## src/rtl/dac_player_pkg.sv

```systemverilog
// Shared constants and playback-mode encoding for the DAC sample player.
package dac_player_pkg;

    localparam logic [7:0] MIDSCALE = 8'h80;

    typedef enum logic {
        STREAM = 1'b0,
        LOOP   = 1'b1
    } mode_e;

endpackage

```

## src/rtl/pin_sync_edge.sv

```systemverilog
// Multi-flop synchroniser for a slow asynchronous pin, followed by a
// registered one-cycle rising-edge pulse.
module pin_sync_edge #(
    parameter int SYNC_STAGES = 2
) (
    input  logic clk,
    input  logic rst,
    input  logic pin,
    output logic rise
);

    logic [SYNC_STAGES-1:0] sync;
    logic                   prev;

    // NOTE: non-blocking assignments let every stage capture its neighbour's old value, so this is a real shift chain.
    always_ff @(posedge clk or posedge rst) begin
        if (rst) begin
            sync <= '0;
            prev <= 1'b0;
            rise <= 1'b0;
        end else begin
            sync <= SYNC_STAGES'({sync, pin});
            prev <= sync[SYNC_STAGES-1];
            rise <= sync[SYNC_STAGES-1] & ~prev;
        end
    end

endmodule

```

## src/rtl/dac_sample_player.sv

```systemverilog
// Byte FIFO fed from slow pins, played to the R2R DAC code bus at a
// divider-controlled rate, either consuming (stream) or rotating (loop).
module dac_sample_player
    import dac_player_pkg::*;
#(
    parameter  int DEPTH       = 16,
    parameter  int DIV_W       = 16,
    parameter  int DIV_RESET   = 999,
    parameter  int SYNC_STAGES = 2,
    localparam int PW          = $clog2(DEPTH),
    localparam int CW          = PW + 1
) (
    input  logic          clk,
    input  logic          rst,
    input  logic [7:0]    data_in,
    input  logic          wr_strobe,
    input  logic          div_load,
    input  logic          div_sel,
    input  logic          loop_en,
    input  logic          clr_flags,
    output logic [7:0]    sample_out,
    output logic          sample_stb,
    output logic [CW-1:0] fifo_count,
    output logic          fifo_full,
    output logic          fifo_empty,
    output logic          overflow,
    output logic          underrun
);

    localparam logic [CW-1:0]    FULL_COUNT = CW'(DEPTH);
    localparam logic [DIV_W-1:0] DIV_INIT   = DIV_W'(DIV_RESET);

    logic             wr_rise, div_rise;
    logic [DIV_W-1:0] reload, div_cnt;
    logic [7:0]       mem [DEPTH];
    logic [PW-1:0]    wr_ptr, rd_ptr;
    logic [CW-1:0]    count;
    logic             pending;
    mode_e            mode;
    logic             tick, pop, rotate, commit, push_ok, drop, rot_write, underrun_set;

    pin_sync_edge #(.SYNC_STAGES(SYNC_STAGES)) u_wr_sync (
        .clk  (clk),
        .rst  (rst),
        .pin  (wr_strobe),
        .rise (wr_rise)
    );

    pin_sync_edge #(.SYNC_STAGES(SYNC_STAGES)) u_div_sync (
        .clk  (clk),
        .rst  (rst),
        .pin  (div_load),
        .rise (div_rise)
    );

    // A rotation owns the shared read/write port, so a pending push waits for a free cycle.
    always_comb begin
        mode         = mode_e'(loop_en);
        tick         = (div_cnt == '0);
        pop          = tick && (mode == STREAM) && (count != '0);
        rotate       = tick && (mode == LOOP) && (count != '0);
        underrun_set = tick && (mode == STREAM) && (count == '0);
        commit       = pending && !rotate;
        push_ok      = commit && (count != FULL_COUNT);
        drop         = commit && (count == FULL_COUNT);
        rot_write    = rotate && (count != FULL_COUNT);
    end

    always_ff @(posedge clk or posedge rst) begin
        if (rst) begin
            div_cnt <= DIV_INIT;
            reload  <= DIV_INIT;
        end else begin
            div_cnt <= tick ? reload : div_cnt - DIV_W'(1);
            if (div_rise) begin
                if (div_sel) reload[DIV_W-1:8] <= (DIV_W-8)'(data_in);
                else         reload[7:0]       <= data_in;
            end
        end
    end

    always_ff @(posedge clk or posedge rst) begin
        if (rst) begin
            wr_ptr     <= '0;
            rd_ptr     <= '0;
            count      <= '0;
            pending    <= 1'b0;
            sample_out <= MIDSCALE;
            sample_stb <= 1'b0;
            overflow   <= 1'b0;
            underrun   <= 1'b0;
        end else begin
            if (commit)       pending <= 1'b0;
            else if (wr_rise) pending <= 1'b1;

            sample_stb <= pop || rotate;
            if (pop || rotate) begin
                sample_out <= mem[rd_ptr];
                rd_ptr     <= rd_ptr + PW'(1);
            end
            if (push_ok || rotate) wr_ptr <= wr_ptr + PW'(1);

            case ({push_ok, pop})
                2'b10:   count <= count + CW'(1);
                2'b01:   count <= count - CW'(1);
                default: count <= count;
            endcase

            if (drop)           overflow <= 1'b1;
            else if (clr_flags) overflow <= 1'b0;
            if (underrun_set)   underrun <= 1'b1;
            else if (clr_flags) underrun <= 1'b0;
        end
    end

    // NOTE: storage has no reset; stale entries are unreachable once the pointers return to 0.
    always_ff @(posedge clk) begin
        if (push_ok)        mem[wr_ptr] <= data_in;
        else if (rot_write) mem[wr_ptr] <= mem[rd_ptr];
    end

    assign fifo_count = count;
    assign fifo_full  = (count == FULL_COUNT);
    assign fifo_empty = (count == '0);

endmodule

```

## config.mk

```make
export PLATFORM = ihp-sg13g2
export DESIGN_NAME = dac_sample_player
export DESIGN_NICKNAME = d
export VERILOG_FILES = /design/src/rtl/dac_player_pkg.sv /design/src/rtl/pin_sync_edge.sv /design/src/rtl/dac_sample_player.sv
export SDC_FILE = /design/constraint.sdc
export NUM_CORES = 1
export LEC_CHECK = 0
export ABC_AREA = 0
export BUFFER_PORTS_ARGS = -buffer_cell sg13g2_buf_2
export CAP_MARGIN = 10
export CORE_MARGIN = 24
export CORE_UTILIZATION = 62
export CTS_BUF_LIST = sg13g2_buf_8
export CTS_CLUSTER_DIAMETER = 60
export CTS_CLUSTER_SIZE = 8
export DETAILED_ROUTE_END_ITERATION = 12
export PLACE_DENSITY = 0.84
export SETUP_SLACK_MARGIN = 0.02
export SYNTH_ARGS = -nofsm -noshare
export SYNTH_HDL_FRONTEND = slang
export SYNTH_HIERARCHICAL = 1
export SYNTH_SLANG_ARGS = --single-unit
```

## constraint.sdc

```tcl
create_clock -name clk -period 2 [get_ports clk]
set_input_delay 0.1 -clock clk [delete_from_list [all_inputs] [get_ports clk]]
set_output_delay 0.1 -clock clk [all_outputs]
set_load 0.02 [all_outputs]
```

**Word-level counts from Yosys, hierarchy flattened**

Memory sizes are Yosys's and may differ from the RTL's.
Cells that the tools add are included.

- Flip-flop bits (word level): 65
- RAM bits: 128
- Output and inout port bits: 18
- Logic and storage cells: 68
- Memories: 1

Memory list:

| memory | depth | width | read ports | clocked after memory_dff | wr ports | line | source |
|---|---|---|---|---|---|---|---|
| mem | 16 | 8 | 1 | 0 | 1 | dac_sample_player.sv:35 | `logic [7:0] mem [DEPTH];` |

- Add/subtract/negate cells: 5
- Eq/ne operators: 4
- Multiplexer cells: 13
- Bitwise gates (word level): 7
- Reductions and logical operators: 21

Operators with widths:

| cell | number |
|---|---|
| logical NOT 16 bit | 1 |
| two-way mux 16 bit | 1 |
| subtractor 16 x 1 -> 16 bit, second input constant | 1 |
| two-way mux 1 bit | 10 |
| one-hot mux 5 bit (2 select lines) | 1 |
| logical AND 1 bit | 9 |
| adder 4 x 1 -> 4 bit, second input constant | 2 |
| two-way mux 8 bit | 1 |
| nonzero test 2 bit | 4 |
| adder 5 x 1 -> 5 bit, second input constant | 1 |
| equality test 5 bit, second input constant | 1 |
| logical NOT 5 bit | 1 |
| != test 5 bit, second input constant | 1 |
| nonzero test 5 bit | 1 |
| subtractor 5 x 1 -> 5 bit, second input constant | 1 |
| NOT 1 bit | 4 |
| AND reduction 2 bit | 2 |
| AND 1 bit | 2 |
| equality test 2 x 1 -> 1 bit, second input constant | 1 |
| equality test 2 bit, second input constant | 1 |
| logical OR 1 bit | 2 |
| logical NOT 1 bit | 1 |
| bitwise OR 1 bit | 1 |

**Longest topological paths before layout**

Gate-level depths: netlist of run 1.

- Depth in word-level cells: 9
- Depth in mapped cells: 11

**Hierarchy**

The synthesis of run 1 kept the hierarchy.

By module, submodules not included:

| module | instances | cells each | area each (µm²) |
|---|---|---|---|
| dac_sample_player | 1 | 660 | 15977.3 |
| pin_sync_edge | 2 | 6 | 214.1 |

**Least setup slack after synthesis of run 1**

No wires, ideal clock.

- Path type: flip-flop to flip-flop
- Start point: register count[0], in the netlist fifo_count[0]
- End point: register count[3], in the netlist fifo_count[3]
- Setup time: 126 ps
- Data arrival time: 1351 ps
- Setup slack: 524 ps
- Stages on the path, launching flop included: 10
- Path buffers: 3
- Period minus slack after synthesis: 1476 ps
- Path through: dfrbpq_1 > buf_1 > or4_1 > buf_1 > mux2_1 > and4_1 > buf_1 > mux2_1 > nor2_1 > xor2_1

- Cells in the longest elaborated chain, start to end: 7
- Elaborated cells between the ends (all ways): 13
- Those cells by class: 2 x add/sub; 3 x eq/ne; 1 x mux; 7 x reduce/logical

Ends and longest elaborated chain:

| element | line | source |
|---|---|---|
| start, declared | dac_sample_player.sv:37 | `logic [CW-1:0] count;` |
| start signal, assigned | dac_sample_player.sv:104 | `2'b10: count <= count + CW'(1);` |
| start signal, assigned | dac_sample_player.sv:105 | `2'b01: count <= count - CW'(1);` |
| start signal, assigned | dac_sample_player.sv:106 | `default: count <= count;` |
| nonzero test 5 bit | dac_sample_player.sv:60, dac_sample_player.sv:61 |  |
| logical AND 1 bit | dac_sample_player.sv:61 | `rotate = tick && (mode == LOOP) && (count != '0);` |
| logical NOT 1 bit | dac_sample_player.sv:63 | `commit = pending && !rotate;` |
| logical AND 1 bit | dac_sample_player.sv:63 |  |
| logical AND 1 bit | dac_sample_player.sv:64 | `push_ok = commit && (count != FULL_COUNT);` |
| equality test 2 x 1 -> 1 bit / equality test 2 bit (equally long branches) | dac_sample_player.sv:103 | `case ({push_ok, pop})` |
| one-hot mux 5 bit (2 select lines) / nonzero test 2 bit (equally long branches) | -- |  |

Parallel ways exist; a longest one is shown, timed or not.
A chain may end at the register's enable or synchronous reset.

**Worst setup path in the final report of run 1**

- Start point: register rd_ptr[0]
- End point: memory mem[5][6]

- Cells in the longest elaborated chain, start to end: 2

Ends and longest elaborated chain:

| element | line | source |
|---|---|---|
| start, declared | dac_sample_player.sv:36 | `logic [PW-1:0] wr_ptr, rd_ptr;` |
| start signal, assigned | dac_sample_player.sv:99 | `rd_ptr <= rd_ptr + PW'(1);` |
| memory read (16 x 8 bit) | -- |  |
| two-way mux 8 bit (no source line) | -- |  |
| end, declared | dac_sample_player.sv:35 |  |

No other way between the ends.

==> metrics.txt, run 1 <==
ANT nets after route=0; critical path class=reg2reg; starting DRC count in detailed routing=363; n_diodes=0; total core area=25800 um^2; CP delay by family, top=buffers and inverters; final WL=28.4 mm; sequential fraction of design power=63.7%; achievable clock frequency=0.550 GHz; GR Util All Layers=8.49%; commonest cells in the netlist=dfrbpq_1, mux2_1, o21ai_1; insertion delay of the later-clocked pin in the worst-skew pair=0.31 ns; endpoint of the most critical setup path=mem[5][6]$_DFFE_PP_; post-layout worst setup margin=0.180 ns; Comb power frac=2.3%; post-detailed-route via-to-cell ratio=6.31; yosys warns=5; part of the Yosys area used for sequential elements=57.6%; share of layout cells above drive strength 1=11.9%; CP max stage cell=dfrbpq_1; net count of the finished layout=929; number of global-route vias before repair=5969; detailed-routing wirelength on Metal2=14.8 mm; post-cts sizing count=0; largest net degree at the start of global routing=17; worst path arrival time=2.00 ns; number of levels the H-tree was split into=5; Starting Density=63.7%; Remaining DRCs=0; static leakage power=578 nW; RSZ-0062 raised after global routing=false; r2r setup slk=0.18 ns; post-placement setup slack=0.100 ns; violated checks=fanout limit; final total negative setup slack=0 ns; Max-slew headroom=84.6%; capturing point of the worst reg2reg path=mem[5][6]$_DFFE_PP_; wire length of the first global-routing pass=43.2 mm; worst setup path startpoint=rd_ptr[0]$_DFFE_PP0P_; CTS tree=built; per-instance average area after synthesis=24.4 um^2; count of pins on the block boundary=33; setup clock skew after layout=0.00815 ns; share of power burned in the clock network=33.9%; CP Capture Type=flip-flop; number of iterations in the first detailed-routing pass=4; Sw Ratio=14.4%; count of different cell masters after synthesis=35; sum of buffers and inverters on the critical path=3; total number of cells along the worst setup path=9; startpoint of the tightest hold check path=data_in[2]; average detailed-routed wire length per instance=31.1 um; number of CTS-inserted buffers=49; Num Clock Sinks=193; FF-to-FF path depth=9; area grow syn2layout=14.9%; number of endpoints failing setup at the final stage=0; post-synthesis instance area=16400 um^2; chip height=211 um; Clk pin slew, worst setup/hold paths=0.03 ns; flip-flop cell with the highest count after synthesis=dfrbpq_1; Routed Metal3 length=12.4 mm; fill cell count=980; Max Transition Viols Final=0; worst endpoint required time=2.19 ns; die width=211 um; worst vdd ir=0.00412 V; maximum net fanout on the critical path=8; path category of the worst min-delay check=in2reg; crit path launch type=flip-flop; multi-input combinational cell area=6070 um^2; via count=5765; power density cells=445 nW/um^2; clock root cell=buf_8; number of cell rows=42; list of cells traversed by the critical path=buf_2 -> buf_1 -> mux4_1 -> nor2b_1 -> a21oi_1 -> mux2_1 -> o21ai_1 -> buf_1 -> mux2_1; HPWL after detailed placement=20.9 mm; routability congestion estimate from global placement=0.515; n_taps=0; part of the cycle the worst path needs=91.0%; Longest Clk Path Bufs=3; routed wire length on Metal4=1.29 mm; max-cap viol count=0; number of antenna violations at the first check in global routing=0; number of hold violations in the final report=0; switching component of the power=0.00121 W; Die Area=44400 um^2; most frequently used cell type in the post-synthesis netlist=dfrbpq_1; internal power component=0.00718 W; Synth area leader=dfrbpq_1; time the worst path needs with I/O delays and setup=1.82 ns; Reg2Reg Launch Point=rd_ptr[0]$_DFFE_PP0P_; proportion of netlist area held by the largest area contributor=57.6%; largest cells by area after synthesis=dfrbpq_1, mux2_1, mux4_1; CP max stage delay=0.33 ns; register bit count reported by yosys=193; status=complete, but fails checks; total congestion overflow=0; actual transition at the worst max-transition pin=0.387 ns; count of port buffers added during placement=32; max-fanout violation count=1; area taken by flip-flops and latches=9450 um^2; cell count after synthesis=672
-- metal layers --
layer	up-vias	part of all wire, %	track usage [%]
Metal1	2919	-	-
Metal2	2685	52	21.4
Metal3	161	44	13.3
Metal4	0	4.5	0.108
Metal5	-	0	0
-- per-stage QoR --
| step | std cells | utilization, % | total power [W] | hold slack (ns) | area, um^2 |
|---|---|---|---|---|---|
| CTS | 909 | 73.0 | 0.00840 | 0.0000673 | 18800 |
| floorplan | 799 | - | 0.00551 | 0.132 | 17300 |
| global route | 913 | 73.2 | 0.00860 | 0.0000651 | 18800 |
| finish | 913 | 73.2 | 0.00838 | 0.0262 | 18800 |
| detailed placement | 851 | 68.0 | 0.00556 | 0.186 | 17500 |
| global placement | 851 | 68.0 | 0.00555 | 0.187 | 17500 |
-- sequential cells by signal, indices dropped and copies added, names as in the netlist, 2 cells and up --
register / cells
rd_ptr: 4
u_div_sync/sync: 2
u_wr_sync/sync: 2
reload: 16
fifo_count: 5
wr_ptr: 4
sample_out: 8
mem: 128
div_cnt: 16
-- worst register-to-register path, stage by stage, from the launching register on --
cell,delay [ns]
dfrbpq_1,0.33
buf_2,0.23
buf_1,0.17
mux4_1,0.17
nor2b_1,0.09
a21oi_1,0.05
mux2_1,0.16
o21ai_1,0.15
buf_1,0.21
mux2_1,0.15
-- power groups by stage --
stage / combinational, W / sequential, W / clock [W]
CTS: 0.000188 / 0.00534 / 0.00287
detailed placement: 0.000176 / 0.00539 / 0
finish: 0.000196 / 0.00534 / 0.00284
floorplan: 0.000144 / 0.00537 / 0
global route: 0.000216 / 0.00535 / 0.00303
global placement: 0.000169 / 0.00538 / 0
-- layout by cell type (no fill, tap or decap), types with 19 or more instances in the layout --
master and count:
buf_2 43, buf_1 69, mux2_1 145, nand2_1 34
inv_1 19, buf_8 50, dfrbpq_1 193, mux4_1 33
o21ai_1 37, tiehi 128
-- kinds of logic (layout without fill, tap and decap cells) --
kind of cell / after synthesis / after routing / share of synthesized area (%)
other: 1 / 128 / 0.0442
multiplexers: 178 / 178 / 23.7
AO/OA/AOI/OAI: 67 / 67 / 3.98
XOR/XNOR: 19 / 19 / 1.68
buffers and inverters: 81 / 195 / 5.35
AND/OR/NAND/NOR: 133 / 133 / 7.61
flip-flops: 193 / 193 / 57.6
-- cell type report --
cell class	instances	area share (%)
Clock buffer	49	6.13
Timing Repair Buffer	127	6.02
Sequential cell	193	50.2
Multi-Input combinational cell	397	32.2
Tie cell	128	4.93
Clock inverter	1	0.0289
Inverter	18	0.520
-- timing repair --
action / 4_1_cts / 5_1_grt
hold buffers: 8 / 1
endpoints found under the hold margin: 11 / 1
setup buffers: 0 / 3
setup endpoints to repair: 0 / 14
-- worst min-delay path by stage --
stage	end	slack, ns	cells after the start
floorplan	u_div_sync/sync[0]$_DFF_PP0_	0.13	0
global placement	u_wr_sync/sync[1]$_DFF_PP0_	0.19	0
detailed placement	u_wr_sync/sync[1]$_DFF_PP0_	0.19	0
CTS	reload[2]$_DFFE_PP1P_	0.00007	2
global route	reload[2]$_DFFE_PP1P_	0.00007	2
finish	reload[2]$_DFFE_PP1P_	0.03	2
No activity file was read; power rests on OpenSTA's default activity.
==> run 2: changes to the inputs <==
--- a/config.mk
+++ b/config.mk
@@ -7,14 +7,14 @@
 export LEC_CHECK = 0
 export ABC_AREA = 0
 export BUFFER_PORTS_ARGS = -buffer_cell sg13g2_buf_2
-export CAP_MARGIN = 10
+export CAP_MARGIN = 30
 export CORE_MARGIN = 24
-export CORE_UTILIZATION = 62
+export CORE_UTILIZATION = 56
 export CTS_BUF_LIST = sg13g2_buf_8
-export CTS_CLUSTER_DIAMETER = 60
+export CTS_CLUSTER_DIAMETER = 50
 export CTS_CLUSTER_SIZE = 8
 export DETAILED_ROUTE_END_ITERATION = 12
-export PLACE_DENSITY = 0.84
+export PLACE_DENSITY = 0.79
 export SETUP_SLACK_MARGIN = 0.02
 export SYNTH_ARGS = -nofsm -noshare
 export SYNTH_HDL_FRONTEND = slang
==> constraint.sdc (replaced) <==
create_clock -name clk -period 1.6 [get_ports clk]
set_input_delay 0.08 -clock clk [delete_from_list [all_inputs] [get_ports clk]]
set_output_delay 0.08 -clock clk [all_outputs]
set_load 0.02 [all_outputs]
==> metrics.txt, run 2 (same netlist as run 1, synthesis figures left out) <==
Hold Worst Slack=0.0640 ns (+0.0378 ns); Max Transition Viols Final=0 (unchanged); flip-flop count of the largest register, all copies and words added=128 (unchanged); count of pins on the block boundary=33 (unchanged); multi-input combinational cell area=6110 um^2 (+0.66%); topmost layer with routed signal wires=Metal4; number of levels the H-tree was split into=5 (unchanged); final total negative setup slack=0 ns (unchanged); core occupancy in the finished layout=68.9% (-4.3 points); Num Clock Sinks=193 (unchanged); Routed Metal3 length=12.8 mm (+3.3%); max-cap viol count=0 (unchanged); Max-slew headroom=88.4% (+3.9 points); HPWL after detailed placement=21.3 mm (+1.8%); routed wire length on Metal4=894 um (-31%); post-detailed-route via-to-cell ratio=6.26 (-0.85%); n_taps=0 (unchanged); cell area reported after detailed placement=17900 um^2 (+2.0%); number of CTS-inserted buffers=49 (unchanged); path category of the worst min-delay check=in2async; maximum net fanout on the critical path=8 (unchanged); commonest cells after routing, fill and taps aside=dfrbpq_1, mux2_1, tiehi; worst path arrival time=1.73 ns (-0.27 ns); violated checks=fanout limit; average detailed-routed wire length per instance=30.9 um (-0.81%); via count=5960 (+3.4%); total core area=28400 um^2 (+10%); static leakage power=708 nW (+23%); crit path launch type=flip-flop; CTS tree=built; GR Util All Layers=8.21% (-0.28 points); max-fanout violation count=1 (unchanged); insertion delay of the later-clocked pin in the worst-skew pair=0.31 ns (about the same); number of cell rows=44 (+4.8%); number of iterations in the first detailed-routing pass=4 (unchanged); achievable clock frequency=0.649 GHz (+18%); FF-to-FF path depth=9 (unchanged); share of layout cells above drive strength 1=16.8% (+4.9 points); worst vdd ir=0.00599 V (+46%); power density cells=538 nW/um^2 (+21%); total congestion overflow=0 (unchanged); area taken by flip-flops and latches=9460 um^2 (about the same); net count of the finished layout=968 (+4.2%); worst setup path startpoint=rd_ptr[0]$_DFFE_PP0P_; setup clock skew after layout=0.00690 ns (-0.00125 ns); die width=219 um (+4.0%); detailed-routing wirelength on Metal2=15.7 mm (+6.5%); n_diodes=0 (unchanged); part of the cycle the worst path needs=96.3% (+5.3 points); largest net degree at the start of global routing=17 (unchanged); largest registers=mem x128, div_cnt x16, reload x16; Design Area, Final=19600 um^2 (+3.9%); ANT nets after route=0 (unchanged); critical path class=reg2reg; count of port buffers added during placement=32 (unchanged); Clk pin slew, worst setup/hold paths=0.03 ns (about the same); chip height=219 um (+4.0%); number of antenna violations at the first check in global routing=0 (unchanged); wire length of the first global-routing pass=45.4 mm (+5.0%); Reg2Reg Launch Point=rd_ptr[0]$_DFFE_PP0P_; actual transition at the worst max-transition pin=0.290 ns (-0.0966 ns); register bank with the most flops=mem; CP Capture Type=flip-flop; most common cell after layout, fill and taps aside=dfrbpq_1; Starting Density=57.7% (-6.0 points); number of endpoints failing setup at the final stage=0 (unchanged); routability congestion estimate from global placement=0.512 (-0.58%); Remaining DRCs=0 (unchanged); area grow syn2layout=19.3%; time the worst path needs with I/O delays and setup=1.54 ns (-0.279 ns); final WL=29.4 mm (+3.4%); number of global-route vias before repair=6319 (+5.9%); starting DRC count in detailed routing=264 (-27%); Die Area=48000 um^2 (+8.2%); status=complete, but fails checks; number of hold violations in the final report=0 (unchanged); fill cell count=1184 (+21%); worst endpoint required time=1.79 ns (-0.40 ns); Longest Clk Path Bufs=3 (unchanged); placed cells=870 (+2.2%); clock root cell=buf_8; Finished Layout Cells=952 (+4.3%)
-- run 2: cell types whose count changed in the layout (fill, tap and decap cells not counted), sizes merged --
cell         change
buf             +36
dlygate4sd3      +3
-- run 2: path summary, 6_finish.rpt --
kind | to | slack, ns
worst max-delay path | mem[7][4]$_DFFE_PP_ | 0.06
worst min-delay path | u_wr_sync/sync[1]$_DFF_PP0_ | 0.06
worst max register to register | mem[7][4]$_DFFE_PP_ | 0.06
worst min register to register | u_wr_sync/sync[1]$_DFF_PP0_ | 0.19
max in group asynchronous | div_cnt[3]$_DFF_PP0_ | 0.97
min in group clk | reload[14]$_DFFE_PP0P_ | 0.08
-- run 2: timing repair --
item | in CTS | in global routing
setup buffers | 4 | 16
resized for setup | 9 | 29
hold endpoints to repair | 19 | 0
setup endpoints to repair | 75 | 140
hold buffers | 12 | 0
pin swaps | 1 | 10
-- run 2: layer usage --
layer   global-route usage, %  vias to the layer above
Metal1                      -                     2999
Metal2                   20.4                     2836
Metal3                   12.9                      125
Metal4                  0.384                        0
Metal5                      0                        -
-- run 2: final cells by class --
type | count | area share (%)
flip-flops and latches | 193 | 48.3
multi-input cells | 397 | 31.2
repair buffers | 166 | 9.27
clock buffers | 49 | 5.91
tie cells | 128 | 4.75
inverters | 18 | 0.501
clock inverters | 1 | 0.0278
-- run 2: per-stage QoR --
stage / worst slack, ns / total power, W
finish: 0.0595 / 0.0105
global route: -0.0115 / 0.0108
CTS: 0.0196 / 0.0105
detailed placement: -0.0472 / 0.00696
global placement: -0.0170 / 0.00695
floorplan: 0.124 / 0.00689
-- run 2: where the power goes --
group	switching [W]	internal [W]
registers	0.0000577	0.00662
clock network	0.00133	0.00224
logic	0.000146	0.000122
-- run 2: critical path, cell delays in order, from the launching register on --
cell and delay [ns]:
dfrbpq_2 0.20, buf_8 0.09, buf_2 0.10, buf_8 0.12, mux4_1 0.24, a22oi_1 0.10, and2_1 0.12, o21ai_1 0.12
buf_1 0.16, mux2_1 0.15
==> run 3: changes to the inputs <==
--- a/config.mk
+++ b/config.mk
@@ -8,13 +8,15 @@
 export ABC_AREA = 0
 export BUFFER_PORTS_ARGS = -buffer_cell sg13g2_buf_2
 export CAP_MARGIN = 30
+export CELL_PAD_IN_SITES_DETAIL_PLACEMENT = 2
+export CELL_PAD_IN_SITES_GLOBAL_PLACEMENT = 2
 export CORE_MARGIN = 24
-export CORE_UTILIZATION = 56
+export CORE_UTILIZATION = 43
 export CTS_BUF_LIST = sg13g2_buf_8
 export CTS_CLUSTER_DIAMETER = 50
 export CTS_CLUSTER_SIZE = 8
 export DETAILED_ROUTE_END_ITERATION = 12
-export PLACE_DENSITY = 0.79
+export PLACE_DENSITY_LB_ADDON = 0.1
 export SETUP_SLACK_MARGIN = 0.02
 export SYNTH_ARGS = -nofsm -noshare
 export SYNTH_HDL_FRONTEND = slang
==> constraint.sdc (replaced) <==
create_clock -name clk -period 1.3 [get_ports clk]
set_input_delay 0.065 -clock clk [delete_from_list [all_inputs] [get_ports clk]]
set_output_delay 0.065 -clock clk [all_outputs]
set_load 0.02 [all_outputs]
==> metrics.txt, run 3 (same netlist as run 1, synthesis figures left out) <==
status=complete, but fails checks; violated checks=fanout limit, setup timing; chip height=243 um (+11%); Die Area=59200 um^2 (+23%); area grow syn2layout=25.6%; number of levels the H-tree was split into=5 (unchanged); die width=243 um (+11%); most common cell after layout, fill and taps aside=dfrbpq_1; topmost layer with routed signal wires=Metal4; post-layout worst setup margin=-0.238 ns (-0.298 ns); Routed Metal3 length=14.9 mm (+16%); routed wire length on Metal4=316 um (-65%); max-cap viol count=0 (unchanged); crit path launch type=flip-flop; path category of the worst min-delay check=in2async; cell area reported after detailed placement=18700 um^2 (+4.8%); clock root cell=buf_8; count of port buffers added during placement=32 (unchanged); commonest cells after routing, fill and taps aside=dfrbpq_1, mux2_1, tiehi; fill cell count=2095 (+77%); static leakage power=1200 nW (+69%); wire length of the first global-routing pass=53.0 mm (+17%); number of hold violations in the final report=0 (unchanged); number of antenna violations at the first check in global routing=0 (unchanged); worst endpoint required time=1.48 ns (-0.31 ns); achievable clock frequency=0.650 GHz (+0.15%); Remaining DRCs=0 (unchanged); actual transition at the worst max-transition pin=0.241 ns (-0.0491 ns); switching component of the power=0.00199 W (+30%); ANT nets after route=0 (unchanged); total core area=37600 um^2 (+32%); r2r setup slk=-0.24 ns (-0.30 ns); Starting Density=43.7% (-14 points); insertion delay of the later-clocked pin in the worst-skew pair=0.31 ns (about the same); Max Transition Viols Final=0 (unchanged); Comb power frac=2.8% (+0.3 points); max-fanout violation count=1 (unchanged); multi-input combinational cell area=6160 um^2 (+0.86%); number of iterations in the first detailed-routing pass=5 (+1); time the worst path needs with I/O delays and setup=1.54 ns (-0.00239 ns); n_taps=0 (unchanged); number of CTS-inserted buffers=49 (unchanged); GR Util All Layers=8.00% (-0.22 points); final total negative setup slack=-28.60 ns (-28.60 ns); starting DRC count in detailed routing=282 (+6.8%); internal power component=0.0111 W (+23%); part of the cycle the worst path needs=118% (+22 points); power density cells=635 nW/um^2 (+18%); post-detailed-route via-to-cell ratio=6.04 (-3.6%); RSZ-0062 raised after global routing=true; Clk pin slew, worst setup/hold paths=0.03 ns (about the same); via count=6168 (+3.5%); Design Area, Final=20600 um^2 (+5.3%); average detailed-routed wire length per instance=35.1 um (+14%); number of cell rows=51 (+16%); n_diodes=0 (unchanged); Sw Ratio=15.2% (+0.64 points); Max-slew headroom=90.4% (+2.0 points); CP Capture Type=flip-flop; setup clock skew after layout=0.00652 ns (-0.000375 ns); HPWL after detailed placement=25.5 mm (+19%); total congestion overflow=0 (unchanged); maximum net fanout on the critical path=8 (unchanged); count of pins on the block boundary=33 (unchanged); detailed-routing wirelength on Metal2=20.7 mm (+32%); routability congestion estimate from global placement=0.458 (-11%); worst vdd ir=0.0120 V (+100%); largest net degree at the start of global routing=17 (unchanged); final WL=35.9 mm (+22%); largest registers=mem x128, div_cnt x16, reload x16; number of global-route vias before repair=6880 (+8.9%); critical path class=reg2reg; FF-to-FF path depth=9 (unchanged); register bank with the most flops=mem; share of power burned in the clock network=34.3% (+0.3 points); Longest Clk Path Bufs=3 (unchanged); area taken by flip-flops and latches=9460 um^2 (about the same); Num Clock Sinks=193 (unchanged); sequential fraction of design power=62.9% (-0.6 points); number of endpoints failing setup at the final stage=162 (+162); share of layout cells above drive strength 1=20.5% (+3.7 points); CTS tree=built; net count of the finished layout=1035 (+6.9%); worst path arrival time=1.72 ns (about the same); flip-flop count of the largest register, all copies and words added=128 (unchanged)
run 3: power groups by stage:
stage,registers [W],clock network (W),logic [W]
final,0.00823,0.00449,0.000369
after global routing,0.00824,0.00480,0.000409
after CTS,0.00822,0.00452,0.000347
after detailed placement,0.00829,0,0.000314
after global placement,0.00828,0,0.000300
after floorplan,0.00826,0,0.000224
run 3: what timing repair did:
item | in CTS | in global routing
hold endpoints to repair | 19 | 0
gates resized for setup | 19 | 43
setup endpoints to repair | 164 | 169
hold buffers | 12 | 0
pin swaps | 10 | 25
setup buffers | 7 | 15
run 3: metal layers:
metal	up-vias	track usage [%]
Metal4	0	0
Metal3	55	12.0
Metal5	-	0
Metal1	3150	-
Metal2	2963	20.9
run 3: stage by stage:
stage	setup slack (ns)	total power (W)	hold WS, ns	instances	util (%)
4_1_cts	-0.274	0.0131	0.0227	1009	53.9
3_3_place_gp	-0.291	0.00858	0.156	937	49.8
5_1_grt	-0.337	0.0134	0.0265	1022	54.8
2_1_floorplan	-0.113	0.00848	0.0972	799	-
6_report	-0.238	0.0131	0.0431	1022	54.8
3_5_place_dp	-0.290	0.00860	0.157	937	49.8
run 3: area by class of cell:
class / instances / area share [%]
Timing Repair Buffer: 233 / 13.5
Clock inverter: 4 / 0.106
Inverter: 18 / 0.484
Sequential cell: 193 / 45.9
Clock buffer: 49 / 5.61
Tie cell: 128 / 4.51
Multi-Input combinational cell: 397 / 29.9
run 3: worst paths after layout:
kind,startpoint,endpoint
max in group asynchronous,rst,underrun$_DFFE_PP0P_
min reg2reg,u_wr_sync/sync[0]$_DFF_PP0_,u_wr_sync/sync[1]$_DFF_PP0_
max reg2reg,div_cnt[10]$_DFF_PP0_,mem[6][5]$_DFFE_PP_
min,rst,u_div_sync/prev$_DFF_PP0_
max,div_cnt[10]$_DFF_PP0_,mem[6][5]$_DFFE_PP_
min in group clk,loop_en,underrun$_DFFE_PP0P_
run 3: worst max-delay path, stage by stage, from the launching register on:
cell	delay (ns)
dfrbpq_1	0.19
nand2b_1	0.13
nor3_2	0.14
nand4_1	0.22
buf_8	0.15
nand2_2	0.07
buf_8	0.09
nand3b_1	0.13
buf_8	0.15
mux2_1	0.15
